`src/rtl/mem_bus_pkg.sv`:
```
// Shared definitions for the main-memory bus initiator and the cache controllers.
// Holds the bus widths, the FSM state type, the latched request payload and
// the address helpers.
package mem_bus_pkg;

  localparam int unsigned LINE_BEATS = 4;
  localparam int unsigned WORD_W     = 32;
  localparam int unsigned LINE_W     = 128;
  localparam int unsigned ADDR_W     = 32;
  localparam int unsigned STRB_W     = WORD_W / 8;
  localparam int unsigned BEAT_W     = 2;

  localparam logic [STRB_W-1:0] STRB_ALL = 4'hF;

  typedef enum logic [1:0] {
    ST_IDLE,
    ST_BUS,
    ST_GAP,
    ST_RESP
  } state_t;

  // Request fields that must outlive the accept cycle
  typedef struct packed {
    logic              we;
    logic              line;
    logic [ADDR_W-1:0] base;
    logic [LINE_W-1:0] wdata;
  } req_t;

  // Line requests start on a 16-byte boundary, word requests on a 4-byte one
  function automatic logic [ADDR_W-1:0] align_base(input logic [ADDR_W-1:0] addr,
                                                   input logic              line);
    return line ? {addr[ADDR_W-1:4], 4'h0} : {addr[ADDR_W-1:2], 2'b00};
  endfunction

  function automatic logic [ADDR_W-1:0] beat_addr(input logic [ADDR_W-1:0] base,
                                                  input logic [BEAT_W-1:0] beat);
    return base + ADDR_W'({beat, 2'b00});
  endfunction

endpackage

```
`src/rtl/bus_wdog.sv`:
```
// Per-beat watchdog for the memory bus initiator.
// Ports:
//   clk, rst  : clock, synchronous active-high reset
//   clr       : hold the count at zero (asserted whenever no beat is in flight)
//   en        : count one cycle of the current beat
//   expired   : high during the TIMEOUT_CYC-th cycle of a beat
module bus_wdog #(
  parameter int unsigned TIMEOUT_CYC = 64
) (
  input  logic clk,
  input  logic rst,
  input  logic clr,
  input  logic en,
  output logic expired
);

  localparam int unsigned CNT_W = 8;
  // expired is registered, so it is raised one cycle early
  localparam logic [CNT_W-1:0] LAST = CNT_W'(TIMEOUT_CYC - 2);

  logic [CNT_W-1:0] cnt;

  // Cycle counter; count k (0-based) is held during the (k+1)-th beat cycle
  always_ff @(posedge clk) begin
    if (rst || clr) begin
      cnt     <= '0;
      expired <= 1'b0;
    end else if (en) begin
      cnt     <= cnt + CNT_W'(1);
      expired <= (cnt == LAST);
    end
  end

endmodule

```
`src/rtl/mem_bus_master.sv`:
```
// Bus initiator for the main-memory slave port. Turns single-word or 4-beat
// line requests into individual acknowledged word transfers, assembles read
// data into a 128-bit line and returns one response per request. A per-beat
// watchdog aborts a request whose beat is never acknowledged.
// Ports:
//   clk, rst                 : clock, synchronous active-high reset
//   req_*                    : request from cache/fetch controller (valid/ready)
//   resp_valid/err/rdata     : one-cycle completion pulse, abort flag, read line
//   m_cyc/we/strb/addr/data_o: registered word transfer to the slave
//   m_data_i, m_ack          : slave read data and acknowledge
module mem_bus_master
  import mem_bus_pkg::*;
#(
  parameter int unsigned TIMEOUT_CYC = 64
) (
  input  logic              clk,
  input  logic              rst,
  input  logic              req_valid,
  output logic              req_ready,
  input  logic              req_we,
  input  logic              req_line,
  input  logic [ADDR_W-1:0] req_addr,
  input  logic [STRB_W-1:0] req_strb,
  input  logic [LINE_W-1:0] req_wdata,
  output logic              resp_valid,
  output logic              resp_err,
  output logic [LINE_W-1:0] resp_rdata,
  output logic              m_cyc,
  output logic              m_we,
  output logic [STRB_W-1:0] m_strb,
  output logic [ADDR_W-1:0] m_addr,
  output logic [WORD_W-1:0] m_data_o,
  input  logic [WORD_W-1:0] m_data_i,
  input  logic              m_ack
);

  state_t            state;
  req_t              req_q;
  logic [BEAT_W-1:0] beat;
  logic              last_beat;
  logic              wdog_en;
  logic              wdog_clr;
  logic              wdog_expired;

  assign last_beat = req_q.line ? (beat == BEAT_W'(LINE_BEATS - 1)) : 1'b1;
  assign wdog_en   = (state == ST_BUS);
  assign wdog_clr  = ~wdog_en;

  bus_wdog #(
    .TIMEOUT_CYC (TIMEOUT_CYC)
  ) u_wdog (
    .clk     (clk),
    .rst     (rst),
    .clr     (wdog_clr),
    .en      (wdog_en),
    .expired (wdog_expired)
  );

  // Request sequencer; all outputs are registered here
  always_ff @(posedge clk) begin
    if (rst) begin
      state      <= ST_IDLE;
      req_q      <= '0;
      beat       <= '0;
      req_ready  <= 1'b0;
      resp_valid <= 1'b0;
      resp_err   <= 1'b0;
      resp_rdata <= '0;
      m_cyc      <= 1'b0;
      m_we       <= 1'b0;
      m_strb     <= '0;
      m_addr     <= '0;
      m_data_o   <= '0;
    end else begin
      resp_valid <= 1'b0;
      case (state)
        ST_IDLE: begin
          req_ready <= 1'b1;
          if (req_valid && req_ready) begin
            req_q.we    <= req_we;
            req_q.line  <= req_line;
            req_q.base  <= align_base(req_addr, req_line);
            req_q.wdata <= req_wdata;
            beat        <= '0;
            req_ready   <= 1'b0;
            resp_err    <= 1'b0;
            resp_rdata  <= '0;
            m_cyc       <= 1'b1;
            m_we        <= req_we;
            // only single-word writes honour the requester's byte enables
            m_strb      <= (req_we && !req_line) ? req_strb : STRB_ALL;
            m_addr      <= align_base(req_addr, req_line);
            m_data_o    <= req_wdata[WORD_W-1:0];
            state       <= ST_BUS;
          end
        end

        ST_BUS: begin
          // ack in the expiry cycle still completes the beat
          if (m_ack) begin
            if (!req_q.we) begin
              resp_rdata[int'(beat)*WORD_W +: WORD_W] <= m_data_i;
            end
            m_cyc <= 1'b0;
            if (last_beat) begin
              resp_valid <= 1'b1;
              state      <= ST_RESP;
            end else begin
              beat  <= beat + BEAT_W'(1);
              state <= ST_GAP;
            end
          end else if (wdog_expired) begin
            m_cyc      <= 1'b0;
            resp_err   <= 1'b1;
            resp_valid <= 1'b1;
            state      <= ST_RESP;
          end
        end

        // one idle bus cycle lets the slave FSM return to idle between beats
        ST_GAP: begin
          m_cyc    <= 1'b1;
          m_addr   <= beat_addr(req_q.base, beat);
          m_data_o <= req_q.wdata[int'(beat)*WORD_W +: WORD_W];
          state    <= ST_BUS;
        end

        ST_RESP: begin
          req_ready <= 1'b1;
          state     <= ST_IDLE;
        end

        default: begin
          state <= ST_IDLE;
        end
      endcase
    end
  end

endmodule

```
`config.mk`:
```
export PLATFORM = asap7
export DESIGN_NAME = mem_bus_master
export DESIGN_NICKNAME = d
export VERILOG_FILES = /design/src/rtl/mem_bus_pkg.sv /design/src/rtl/bus_wdog.sv /design/src/rtl/mem_bus_master.sv
export SDC_FILE = /design/constraint.sdc
export NUM_CORES = 1
export LEC_CHECK = 0
export BUFFER_PORTS_ARGS = -buffer_cell BUFx2_ASAP7_75t_R
export CAP_MARGIN = 20
export CORE_MARGIN = 1.5
export CORE_UTILIZATION = 56
export CORNER = BC
export DETAILED_ROUTE_END_ITERATION = 10
export HOLD_SLACK_MARGIN = 3.0
export PLACE_DENSITY = 0.85
export SLEW_MARGIN = 0
export SYNTH_ARGS = -nofsm -noshare
export SYNTH_HDL_FRONTEND = slang
export SYNTH_SLANG_ARGS = --single-unit
```
`constraint.sdc`:
```
# times in ps, capacitances in fF
create_clock -name clk -period 370 [get_ports clk]
set_input_delay 37 -clock clk [delete_from_list [all_inputs] [get_ports clk]]
set_output_delay 37 -clock clk [all_outputs]
set_load 2 [all_outputs]
```
`asap7_excerpts/config.mk`:
```
# From asap7/config.mk (excerpt)
# A value set with ?= is a default, which the design's own settings replace.
export DONT_USE_CELLS          = *x1p*_ASAP7* *xp*_ASAP7*
export DONT_USE_CELLS          += SDF* ICG*
export IO_PLACER_H             ?= M4
export IO_PLACER_V             ?= M5
export MIN_ROUTING_LAYER       ?= M2
export MIN_CLK_ROUTING_LAYER   ?= M4
export MAX_ROUTING_LAYER       ?= M7
```
`asap7_excerpts/tech.lef`:
```
# From asap7/lef/asap7_tech_1x_201209.lef (excerpt)
LAYER M2
  TYPE ROUTING ;
  DIRECTION HORIZONTAL ;
  WIDTH 0.018 ;
  PITCH 0.045 0.036 ;
END M2
LAYER M3
  TYPE ROUTING ;
  DIRECTION VERTICAL ;
  PITCH 0.036 ;
  WIDTH 0.018 ;
END M3
LAYER M4
  TYPE ROUTING ;
  DIRECTION HORIZONTAL ;
  PITCH 0.048 ;
  WIDTH 0.024 ;
END M4
LAYER M5
  TYPE ROUTING ;
  DIRECTION VERTICAL ;
  PITCH 0.048 ;
  WIDTH 0.024 ;
END M5
LAYER M6
  TYPE ROUTING ;
  DIRECTION HORIZONTAL ;
  PITCH 0.064 ;
  WIDTH 0.032 ;
END M6
LAYER M7
  TYPE ROUTING ;
  DIRECTION VERTICAL ;
  PITCH 0.064 ;
  WIDTH 0.032 ;
  TYPE ROUTING ;
  DIRECTION VERTICAL ;
END M7
# From asap7/lef/asap7sc7p5t_28_R_1x_220121a.lef (excerpt)
SITE asap7sc7p5t
  CLASS CORE ;
  SIZE 0.054 BY 0.270 ;
END asap7sc7p5t
```
`asap7_excerpts/setRC.tcl`:
```
# From asap7/setRC.tcl (excerpt)
# kohm/um and fF/um, for estimates until the routed wires are extracted.
set_layer_rc -layer M2 -resistance 4.62311E-02 -capacitance 1.84542E-01
set_layer_rc -layer M3 -resistance 3.63251E-02 -capacitance 1.53955E-01
set_layer_rc -layer M4 -resistance 2.03083E-02 -capacitance 1.89434E-01
set_layer_rc -layer M5 -resistance 1.93005E-02 -capacitance 1.71593E-01
set_layer_rc -layer M6 -resistance 1.18619E-02 -capacitance 1.76146E-01
set_layer_rc -layer M7 -resistance 1.25311E-02 -capacitance 1.47030E-01
set_wire_rc -signal -resistance 3.23151E-02 -capacitance 1.73323E-01
set_wire_rc -clock -resistance 5.13971E-02 -capacitance 1.44549E-01
```
`asap7_excerpts/cells.lib`:
```
/* An excerpt, not the whole library; the values are those that the flow read. It holds, for a
   selection of cell families, the type with the most total area after synthesis of the first run.
   Some cells of the worst setup path after synthesis of the first run are included. Delay tables
   are given for some arcs of that path, cut to the rows and columns near its slews and loads. Where
   several tables fit an arc's edges, the slowest sets its delay; tables that set no delay on this
   path are left out. Units and nominal conditions, the same in each file, are given once.
   Everything else is left out. */
/* asap7/lib/NLDM/asap7sc7p5t_AO_RVT_FF_nldm_211120.lib.gz */
library (asap7sc7p5t_AO_RVT_FF_nldm_211120) {
  delay_model : table_lookup;
  capacitive_load_unit (1,ff);
  leakage_power_unit : "1pW";
  time_unit : "1ps";
  voltage_unit : "1V";
  nom_temperature : 0;
  nom_voltage : 0.77;
  operating_conditions (PVT_0P77V_0C) {
    process : 1;
    temperature : 0;
    voltage : 0.77;
  }
  lu_table_template (delay_template_7x7_x1) {
    variable_1 : input_net_transition;
    variable_2 : total_output_net_capacitance;
  }
  cell (AOI21x1_ASAP7_75t_R) {
    area : 0.11664;
    pin (Y) {
      direction : output;
      function : "(!A1 * !B) + (!A2 * !B)";
      timing () {
        related_pin : "A2";
        timing_sense : negative_unate;
        timing_type : combinational;
        cell_rise (delay_template_7x7_x1) {
          index_1 ("10, 20");
          index_2 ("0.36, 0.72");
          values ( \
            "7.76555, 8.77546", \
            "9.39493, 10.5845" \
          );
        }
      }
    }
    pin (A1) {
      direction : input;
      capacitance : 1.23979;
    }
    pin (A2) {
      direction : input;
      capacitance : 1.08977;
    }
    pin (B) {
      direction : input;
      capacitance : 1.24162;
    }
  }
}
/* asap7/lib/NLDM/asap7sc7p5t_INVBUF_RVT_FF_nldm_220122.lib.gz */
library (asap7sc7p5t_INVBUF_RVT_FF_nldm_211120) {
  lu_table_template (delay_template_7x7_x1) {
    variable_1 : input_net_transition;
    variable_2 : total_output_net_capacitance;
  }
  cell (BUFx2_ASAP7_75t_R) {
    area : 0.0729;
    pin (Y) {
      direction : output;
      function : "A";
      timing () {
        related_pin : "A";
        timing_sense : positive_unate;
        timing_type : combinational;
        cell_fall (delay_template_7x7_x1) {
          index_1 ("10, 20");
          index_2 ("2.88, 5.76, 11.52, 23.04");
          values ( \
            "17.2451, 21.0313, 27.9712, 41.4448", \
            "20.3794, 24.1683, 31.066, 44.5322" \
          );
        }
      }
    }
    pin (A) {
      direction : input;
      capacitance : 0.577042;
    }
  }
  cell (INVx1_ASAP7_75t_R) {
    area : 0.04374;
    leakage_power () {
      value : 32.6162;
    }
    pin (Y) {
      direction : output;
      function : "!A";
    }
    pin (A) {
      direction : input;
      capacitance : 0.683716;
    }
  }
}
/* asap7/lib/NLDM/asap7sc7p5t_OA_RVT_FF_nldm_211120.lib.gz */
library (asap7sc7p5t_OA_RVT_FF_nldm_211120) {
  cell (OA211x2_ASAP7_75t_R) {
    area : 0.11664;
    leakage_power () {
      value : 109.87;
    }
    pin (Y) {
      direction : output;
      function : "(A1 * B * C) + (A2 * B * C)";
    }
    pin (A1) {
      direction : input;
      capacitance : 0.541166;
    }
    pin (A2) {
      direction : input;
      capacitance : 0.570419;
    }
    pin (B) {
      direction : input;
      capacitance : 0.437017;
    }
    pin (C) {
      direction : input;
      capacitance : 0.447261;
    }
  }
}
/* asap7/lib/NLDM/asap7sc7p5t_SIMPLE_RVT_FF_nldm_211120.lib.gz */
library (asap7sc7p5t_SIMPLE_RVT_FF_nldm_250407) {
  lu_table_template (delay_template_7x7) {
    variable_1 : input_net_transition;
    variable_2 : total_output_net_capacitance;
  }
  cell (AND2x2_ASAP7_75t_R) {
    area : 0.08748;
    cell_leakage_power : 91.3895;
    leakage_power () {
      value : 91.3895;
    }
    pin (Y) {
      direction : output;
      function : "(A * B)";
    }
    pin (A) {
      direction : input;
      capacitance : 0.565527;
    }
    pin (B) {
      direction : input;
      capacitance : 0.577011;
    }
  }
  cell (NAND2x1_ASAP7_75t_R) {
    area : 0.08748;
    cell_leakage_power : 73.0228;
    leakage_power () {
      value : 73.0228;
    }
    pin (Y) {
      direction : output;
      function : "(!A) + (!B)";
    }
    pin (A) {
      direction : input;
      capacitance : 1.07898;
    }
    pin (B) {
      direction : input;
      capacitance : 1.08055;
    }
  }
  cell (OR5x1_ASAP7_75t_R) {
    area : 0.11664;
    pin (Y) {
      direction : output;
      function : "(A) + (B) + (C) + (D) + (E)";
      timing () {
        related_pin : "E";
        timing_sense : positive_unate;
        timing_type : combinational;
        cell_fall (delay_template_7x7) {
          index_1 ("20, 40, 80");
          index_2 ("0.72, 1.44, 2.88");
          values ( \
            "33.7983, 36.968, 42.1233", \
            "36.176, 39.3605, 44.5211", \
            "39.1863, 42.4702, 47.7857" \
          );
        }
      }
    }
    pin (A) {
      direction : input;
      capacitance : 0.56734;
    }
    pin (B) {
      direction : input;
      capacitance : 0.522478;
    }
    pin (C) {
      direction : input;
      capacitance : 0.520474;
    }
    pin (D) {
      direction : input;
      capacitance : 0.52088;
    }
    pin (E) {
      direction : input;
      capacitance : 0.561649;
    }
  }
  cell (XNOR2x1_ASAP7_75t_R) {
    area : 0.17496;
    pin (Y) {
      direction : output;
      function : "(A * B) + (!A * !B)";
      timing () {
        related_pin : "B";
        timing_sense : positive_unate;
        timing_type : combinational;
        when : "A";
        cell_fall (delay_template_7x7) {
          index_1 ("10, 20");
          index_2 ("0.72, 1.44");
          values ( \
            "14.4769, 16.2106", \
            "17.4439, 19.1772" \
          );
        }
      }
    }
    pin (A) {
      direction : input;
      capacitance : 1.68122;
    }
    pin (B) {
      direction : input;
      capacitance : 1.69924;
    }
  }
}
/* asap7/lib/NLDM/asap7sc7p5t_SEQ_RVT_FF_nldm_220123.lib */
library (asap7sc7p5t_SEQ_RVT_FF_nldm_220123) {
  lu_table_template (delay_template_7x7) {
    variable_1 : input_net_transition;
    variable_2 : total_output_net_capacitance;
  }
  cell (DFFHQNx1_ASAP7_75t_R) {
    area : 0.2916;
    leakage_power () {
      value : 150.698;
    }
    pin (QN) {
      direction : output;
      function : "IQN";
      timing () {
        related_pin : "CLK";
        timing_sense : non_unate;
        timing_type : rising_edge;
        cell_fall (delay_template_7x7) {
          index_1 ("5, 10");
          index_2 ("0.72, 1.44");
          values ( \
            "32.221, 35.789", \
            "33.746, 37.3171" \
          );
        }
      }
    }
    pin (CLK) {
      direction : input;
      capacitance : 0.52201;
    }
    pin (D) {
      direction : input;
      capacitance : 0.62135;
    }
    ff (IQN,IQNN) {
      clocked_on : "CLK";
      next_state : "!D";
    }
  }
}
```
==> Cells and area after synthesis of the first run, for the excerpt's cell types <==
{ "synth_cells_by_type": {"columns": ["cell_type", "count", "total_area_um2"], "rows": [
  ["DFFHQNx1", 371, 108.184],
  ["OA211x2", 195, 22.745],
  ["NAND2x1", 202, 17.671],
  ["AND2x2", 191, 16.709],
  ["INVx1", 279, 12.203],
  ["BUFx2", 152, 11.081],
  ["AOI21x1", 10, 1.166],
  ["OR5x1", 6, 0.700],
  ["XNOR2x1", 2, 0.350],
  ["other types (28)", 484, 58.203],
  ["total", 1892, 249.012]
]} }

==> Worst setup path after synthesis of the first run, arc by arc <==
Ideal clock, no wire load.
{ "synth_path_start": {"path_kind": "reg-to-reg", "launch_clock_arrival_ps": 0.0} }
{ "synth_arcs": {"columns": ["cell_type", "arc", "edges", "input_transition_ps", "output_load_fF", "cell_delay_ps"], "rows": [
  ["DFFHQNx1", "CLK -> QN", "rise -> fall", 0.0, 0.58, 30.0],
  ["BUFx2", "A -> Y", "fall -> fall", 12.0, 6.85, 23.0],
  ["BUFx2", "A -> Y", "fall -> fall", 19.9, 5.59, 23.9],
  ["BUFx2", "A -> Y", "fall -> fall", 17.0, 6.19, 23.8],
  ["NOR2x1", "B -> Y", "fall -> rise", 18.4, 2.89, 15.9],
  ["FAx1", "CI -> CON", "rise -> fall", 22.1, 3.36, 27.1],
  ["OR5x1", "E -> Y", "fall -> fall", 42.5, 1.33, 39.1],
  ["BUFx6f", "A -> Y", "fall -> fall", 14.9, 5.74, 16.5],
  ["OR3x1", "A -> Y", "fall -> fall", 8.5, 1.33, 21.0],
  ["BUFx6f", "A -> Y", "fall -> fall", 11.6, 7.42, 16.3],
  ["BUFx12f", "A -> Y", "fall -> fall", 9.8, 10.61, 15.3],
  ["OR4x1", "C -> Y", "fall -> fall", 8.9, 1.70, 29.4],
  ["XNOR2x1", "B -> Y", "fall -> fall", 15.3, 1.09, 16.9],
  ["AOI21x1", "A2 -> Y", "fall -> rise", 11.8, 0.62, 8.8]
]} }
{ "synth_path_end": {"arrival_ps": 306.9, "required_time_ps": 355.2, "setup_slack_ps": 48.3} }

==> reports/metrics.yaml, run 1 <==
status:
  status: "finished, final reports clean"
die:
  die_x_um: 24.09
  io_pins: 403
  core_sq_um: 437.8
  std_cell_rows: 77
  start_util_pct: 56.87
  chipHeight_um: 24.09
  die-area_sq_um: 580.2
timing:
  max_freq_mhz: 2843
  finalClockSkew_ps: 7.396
  rsz0062_at_grt: "false"
  setup_tns_ps: 0
  maxSlewHeadroom_pct: 31.86
  hold_viol: 0
  tightest_slew_ps: 218.1
  setup_viol: 0
  final.period_utilization_pct: 95.08
  min_period_ps: 351.8
  slew_violations: 0
drt:
  drc: 0
  dr_wl_m3_um: 3813
  wl_um: 7882
  routedWlPerCell_um: 2.736
  viasPerCell: 7.749
  vias: 22326
  firstDrtPassIters: 6
  m4_length_um: 1260
  ant_nets: 0
  drt-initial-drc-count: 615
  drt-m2-wl_um: 2385
synth:
  avgSynthCellArea_sq_um: 0.1316
  synth_top_cells_by_area: "DFFHQNx1 43%, OA211x2 9.1%, OAI22x1 7.6%, NAND2x1 7.1%, AND2x2 6.7%"
  ys_warn_count: 1
  synth_cell_type_count: 37
  synth_area_leader_cell: "DFFHQNx1"
  synth.top_cell.area_share_pct: 43.45
  synth-seq-area-share_pct: 43.45
  syn-cell-area_sq_um: 249.0
  ys_ff_latch: 371
  synth_cells: 1892
min_path:
  hold_end: "m_data_o[21]$_SDFFE_PP0P_"
  hold_depth: 5
  holdCritStartpoint: "req_wdata[21]"
  hold_path_class: "in -> reg"
final_layout:
  layoutNonFillerInstCount: 2881
  fin_util_pct: 73.22
  post_route_cells_drive_above_1_share_pct: 55.19
  fin_area_sq_um: 320.6
  finish.net_count: 2907
  antenna_cells: 0
  syn2layout_area_growth_pct: 28.74
placed_design:
  dp_hpwl_um: 4425
  io_buffers: 398
  gp_congestion: 0.5613
  place_area_sq_um: 274.5
  placed_cells: 2315
critical_path:
  startpoint_type: "flop"
  endpoint_kind: "flop"
  reg2reg_slack_ps: 18
  path_cells: "INVx1 > OR3x4 > BUFx24 > NAND2x1 > OA211x2 > BUFx2"
  cp.arrival_ps: 420
  crit_slowest_cell: "OR3x4"
  ff2ff_path_depth: 6
  worstPathMaxFanout: 83
  r2r-start: "state[1]$_SDFFE_PP0P_"
  path_class: "reg -> reg"
  required_ps: 438
  timing.rr.end: "req_q[79]$_SDFFE_PP0P_"
  cpPeakStageDelay_ps: 72
pwr:
  powerDensity_mw_per_mm2: 11680
  p_leak_nw: 202.4
  power_mw: 3.746
  ir_drop_mv: 4.985
clock_network:
  cts-htree-levels: 2
  cts_root_buf: "BUFx4"
  post-cts-setup-buffer-count: 0
  cts_tree: "done"
  insertion_delay_ps: 78
  postCtsHoldBufs: 467
  cts-resized-gates: 0
  clkTransAtPathRegs_ps: 12
  cts_made_buffers: 43
  cts.sinks: 371
  clockBufferDepth: 3
global_route:
  grt_pass1_vias: 20295
  overflow: 0
  grt_max_degree: 101
  grt_pass1_wl_um: 11500
  grt_usage_pct: 15.29
job:
  max_cap_viol_count: 0
how the worst max path moves through the flow:
stage,startpoint,endpoint,slack (ps),cells after the start
4_1_cts,beat[0]$_SDFFE_PP0P_,m_addr[21]$_SDFFE_PP0P_,40,8
3_3_place_gp,beat[0]$_SDFFE_PP0P_,m_addr[30]$_SDFFE_PP0P_,46,7
6_report,state[1]$_SDFFE_PP0P_,req_q[79]$_SDFFE_PP0P_,18,6
2_1_floorplan,beat[0]$_SDFFE_PP0P_,m_addr[20]$_SDFFE_PP0P_,48,13
3_5_place_dp,beat[0]$_SDFFE_PP0P_,m_addr[30]$_SDFFE_PP0P_,44,7
5_1_grt,beat[0]$_SDFFE_PP0P_,m_addr[30]$_SDFFE_PP0P_,28,7
stage by stage:
stage                     setup WS, ps  hold WS (ps)
after floorplan                  48.33         34.73
after global placement           46.22         35.97
after detailed placement         43.51         36.12
after CTS                        39.84         3.015
after global routing             27.71         2.870
final                            18.22         7.551
area by class of cell:
class | instances | area, sq um
clock inverter | 1 | 0.07290
timing repair buffer | 929 | 69.55
multi-input combinational | 1078 | 116.2
sequential | 371 | 108.2
clock buffer | 67 | 9.725
tap | 154 | 4.491
inverter | 279 | 12.23
fill | 1647 | 117.3
tie | 2 | 0.08748
metal layers:
layer | part of all wire (%) | track usage [%]
M2 | 30 | 32.46
M3 | 48 | 31.54
M4 | 16 | 5.852
M5 | 5.4 | 4.795
M6 | 0 | 0
M7 | 0 | 0
registers in the layout (all words and copies together), names as in the netlist:
register	cells
m_addr	30
u_wdog.expired	1
beat	2
resp_valid	1
resp_rdata	128
m_cyc	1
m_strb	4
req_q	160
req_ready	1
u_wdog.cnt	8
state	2
resp_err	1
m_data_o	32
report_power, final:
part           total (mW)  internal [mW]  switching, mW
registers            1.75           1.67         0.0792
clock network        1.20          0.644          0.553
logic               0.799          0.412          0.386
total                3.75           2.73           1.02
cells in the mapped netlist, drive strengths merged:
library cell	n
AO221	9
AND5	1
AO22	4
NAND2	202
OAI21	17
XOR2	7
FA	1
AOI21	10
OAI22	129
BUF	163
OR3	61
TIELO	1
OA21	49
OA211	195
NOR2	4
INV	279
OR5	6
AOI211	33
AND4	6
OA221	2
OR2	45
AO21	39
AO32	40
AND3	11
NAND3	1
XNOR2	9
AND2	191
OR4	6
DFFHQN	371
logic make-up (layout without fill, tap and decap cells):
| logic type | after synthesis | after routing | share of synthesized area, % |
|---|---|---|---|
| adder cells (fa/ha/maj) | 1 | 1 | 0.08197 |
| AO/OA/AOI/OAI | 527 | 527 | 26.45 |
| XOR/XNOR | 16 | 16 | 1.042 |
| flip-flops | 371 | 371 | 43.45 |
| other | 1 | 2 | 0.01757 |
| buffers and inverters | 442 | 1276 | 9.924 |
| AND/OR/NAND/NOR | 534 | 534 | 19.04 |
cells in the final DEF, fill, tap and decap left out, drive strengths merged, types with 17 or more instances in the layout:
master / instances
OAI21: 17
AOI211: 33
OR2: 45
NAND2: 202
OA211: 195
OAI22: 129
DFFHQN: 371
BUF: 996
OA21: 49
INV: 280
AO21: 39
AO32: 40
AND2: 191
OR3: 61
critical path, delay by kind of cell, from the launching register on:
| kind | cells | cell delay [ps] |
|---|---|---|
| compound gates | 1 | 24 |
| flops | 1 | 39 |
| simple gates | 2 | 106 |
| buf+inv | 3 | 95 |
Note: power is estimated with default switching activity, not from simulation.
==> inputs of run 2 (changes only) <==
--- a/config.mk
+++ b/config.mk
@@ -16,4 +16,7 @@
 export SLEW_MARGIN = 0
 export SYNTH_ARGS = -nofsm -noshare
 export SYNTH_HDL_FRONTEND = slang
+export SYNTH_HIERARCHICAL = 1
+export SYNTH_MINIMUM_KEEP_SIZE = 0
 export SYNTH_SLANG_ARGS = --single-unit
+export TNS_END_PERCENT = 30
==> run 2 against run 1 <==
Clock power is 5% higher. Wire length is 6.6% lower. Sequential share of layout area is 0.18 points lower. Largest power group unchanged. Synthesized cell count is 0.85% higher.
==> reports/metrics.yaml, run 2 <==
die:
  chipHeight_um: 24.15
  die_x_um: 24.15
  core_sq_um: 439.0
  start_util_pct: 57.06
  std_cell_rows: 77
  io_pins: 403
  die-area_sq_um: 583.1
drt:
  routedWlPerCell_um: 2.541
  drc: 0
  viasPerCell: 7.557
  firstDrtPassIters: 5
  drt-m2-wl_um: 2338
  ant_nets: 0
  m4_length_um: 1049
  vias: 21892
  wl_um: 7362
  drt-initial-drc-count: 550
  dr_wl_m3_um: 3680
pwr:
  power_frac_clock_pct: 33.4
  p_comb_share_pct: 20.3
  switching_share_pct: 26.73
  powerDensity_mw_per_mm2: 11680
  p_leak_nw: 203.8
  ir_drop_mv: 4.980
  netSwitchingPower_mw: 1.006
  seqPwrFrac_pct: 46.3
  p_int_mw: 2.758
synth:
  synth-compound-area-share_pct: 26.55
  synth_xor_area_share_pct: 0.7684
  synth_simple_gate_area_share_pct: 19.71
  yosysMostFrequentCell: "DFFHQNx1"
  synth_fa_ha_area_share_pct: 0.08150
  synth_area_leader_cell: "DFFHQNx1"
  synth_cell_type_count: 41
  synthArstFlopShare_pct: 0
  synthTopCellsByCount: "371 x DFFHQNx1, 277 x INVx1, 205 x NAND2x1, 195 x OA211x2, 193 x AND2x2"
  syn-cell-area_sq_um: 250.5
  synth.top_cell.area_share_pct: 43.19
  avgSynthCellArea_sq_um: 0.1313
  ys_ff_latch: 371
  synth_cells: 1908
  synth-seq-area-share_pct: 43.19
  synth_top_cells_by_area: "DFFHQNx1 43%, OA211x2 9.1%, OAI22x1 7.5%, NAND2x1 7.2%, AND2x2 6.7%"
  ys_dominant_reg_cell: "DFFHQNx1"
  synth_comb_area_leader: "compound AO/OA/AOI/OAI gates"
  ys_warn_count: 33
job:
  max_cap_viol_count: 0
placed_design:
  io_buffers: 398
  placed_cells: 2330
  dp_hpwl_um: 4400
  place_area_sq_um: 275.7
  gp_congestion: 0.5764
critical_path:
  timing.rr.end: "resp_rdata[102]$_SDFFE_PP0P_"
  endpoint_kind: "flop"
  worstPathMaxFanout: 68
  path_class: "reg -> reg"
  required_ps: 438
  reg2reg_slack_ps: 60
  startpoint_type: "flop"
  ff2ff_path_depth: 6
  cp.arrival_ps: 378
  r2r-start: "beat[0]$_SDFFE_PP0P_"
global_route:
  grt_pass1_wl_um: 11080
  grt_usage_pct: 14.55
  grt_pass1_vias: 20287
  overflow: 0
  grt_max_degree: 91
final_layout:
  layoutNonFillerInstCount: 2897
  syn2layout_area_growth_pct: 28.70
  antenna_cells: 0
  layout_common_cells: "910 x BUFx2, 370 x DFFHQNx1, 276 x INVx1"
  final_common_cell: "BUFx2"
  finish.net_count: 2918
  top_regs: "req_q: 160 flops, resp_rdata: 128 flops, m_data_o: 32 flops"
  largest-register: "req_q"
  fin_util_pct: 73.43
  largest_reg_flops: 160
  fin_area_sq_um: 322.3
  post_route_cells_drive_above_1_share_pct: 55.01
timing:
  setup_tns_ps: 0
  final.period_utilization_pct: 83.71
  finalClockSkew_ps: 7.763
  setup_viol: 0
  hold_viol: 0
  slew_violations: 0
  maxSlewHeadroom_pct: 25.62
  rsz0062_at_grt: "false"
  min_period_ps: 309.7
  whs_ps: 6.377
  max_freq_mhz: 3229
  tightest_slew_ps: 238.0
min_path:
  holdCritStartpoint: "req_wdata[27]"
  hold_depth: 5
  hold_end: "m_data_o[27]$_SDFFE_PP0P_"
  hold_path_class: "in -> reg"
clock_network:
  clockBufferDepth: 3
  cts_root_buf: "BUFx4"
  post-cts-setup-buffer-count: 0
  insertion_delay_ps: 80
  cts.sinks: 371
  cts_made_buffers: 43
  cts-htree-levels: 2
  cts_tree: "done"
  clkTransAtPathRegs_ps: 12
status:
  status: "finished, final reports clean"
==> run 2: cell types whose count changed after synthesis, moves of 4 or more <==
cell,change
AOI21x1,-5
BUFx2,+5
NOR2x1,+5
AO221x1,-6
OR4x1,+12
AO32x1,+9
OR5x1,-4
==> run 2: worst max path at each step <==
stage                          from                      endpoint  slack (ps)
3_5_place_dp   beat[0]$_SDFFE_PP0P_       m_addr[23]$_SDFFE_PP0P_          63
5_1_grt        beat[0]$_SDFFE_PP0P_       m_addr[23]$_SDFFE_PP0P_          54
3_3_place_gp   beat[0]$_SDFFE_PP0P_  resp_rdata[108]$_SDFFE_PP0P_          59
2_1_floorplan  beat[0]$_SDFFE_PP0P_       m_addr[24]$_SDFFE_PP0P_          37
4_1_cts        beat[0]$_SDFFE_PP0P_  resp_rdata[114]$_SDFFE_PP0P_          62
6_report       beat[0]$_SDFFE_PP0P_  resp_rdata[102]$_SDFFE_PP0P_          60
==> run 2: metrics by stage <==
step	worst slack [ps]	total power, mW
final	60.28	3.765
after global routing	53.51	3.837
after CTS	62.00	3.730
after detailed placement	63.04	2.390
after global placement	59.46	2.385
after floorplan	36.97	2.261
==> run 2: kinds of logic after synthesis <==
logic type / after synthesis
AND/OR/NAND/NOR: 554
other: 1
AO/OA/AOI/OAI: 528
flip-flops: 371
XOR/XNOR: 12
buffers and inverters: 441
adder cells (fa/ha/maj): 1
==> run 2: final cells by class <==
| cell class | instances | area, sq um |
|---|---|---|
| clock buffers | 71 | 10.40 |
| clock inverters | 2 | 0.1895 |
| fillers | 1703 | 116.6 |
| inverters | 278 | 12.20 |
| multi-input cells | 1095 | 118.1 |
| flip-flops and latches | 371 | 108.2 |
| well taps | 154 | 4.491 |
| tie cells | 2 | 0.08748 |
| repair buffers | 924 | 68.70 |
==> run 2: power by group through the flow <==
stage | registers, mW | logic [mW] | clock network [mW]
6_report | 1.74 | 0.764 | 1.26
5_1_grt | 1.75 | 0.790 | 1.30
4_1_cts | 1.74 | 0.740 | 1.25
3_5_place_dp | 1.79 | 0.605 | 0
3_3_place_gp | 1.78 | 0.601 | 0
2_1_floorplan | 1.78 | 0.486 | 0
==> run 2: repair_timing <==
| item | in CTS | in global routing |
|---|---|---|
| gates resized for setup | 0 | 0 |
| hold buffers | 479 | 15 |
| hold endpoints to repair | 355 | 15 |
==> run 2: layer usage <==
| layer | up-vias | share of wire (%) | global-route usage [%] |
|---|---|---|---|
| M1 | 8055 | - | - |
| M2 | 11474 | 32 | 31.00 |
| M3 | 2037 | 50 | 31.05 |
| M4 | 322 | 14 | 5.081 |
| M5 | 2 | 4.0 | 3.547 |
| M6 | 2 | 0 | 0 |
| M7 | - | 0 | 0 |
==> run 2: critical path, cell delays in order (launching register included) <==
cell and delay, ps:
DFFHQNx2 52, BUFx3 40, OR2x2 33, INVx1 7
OA221x2 70, OAI22x1 27, AND2x2 21
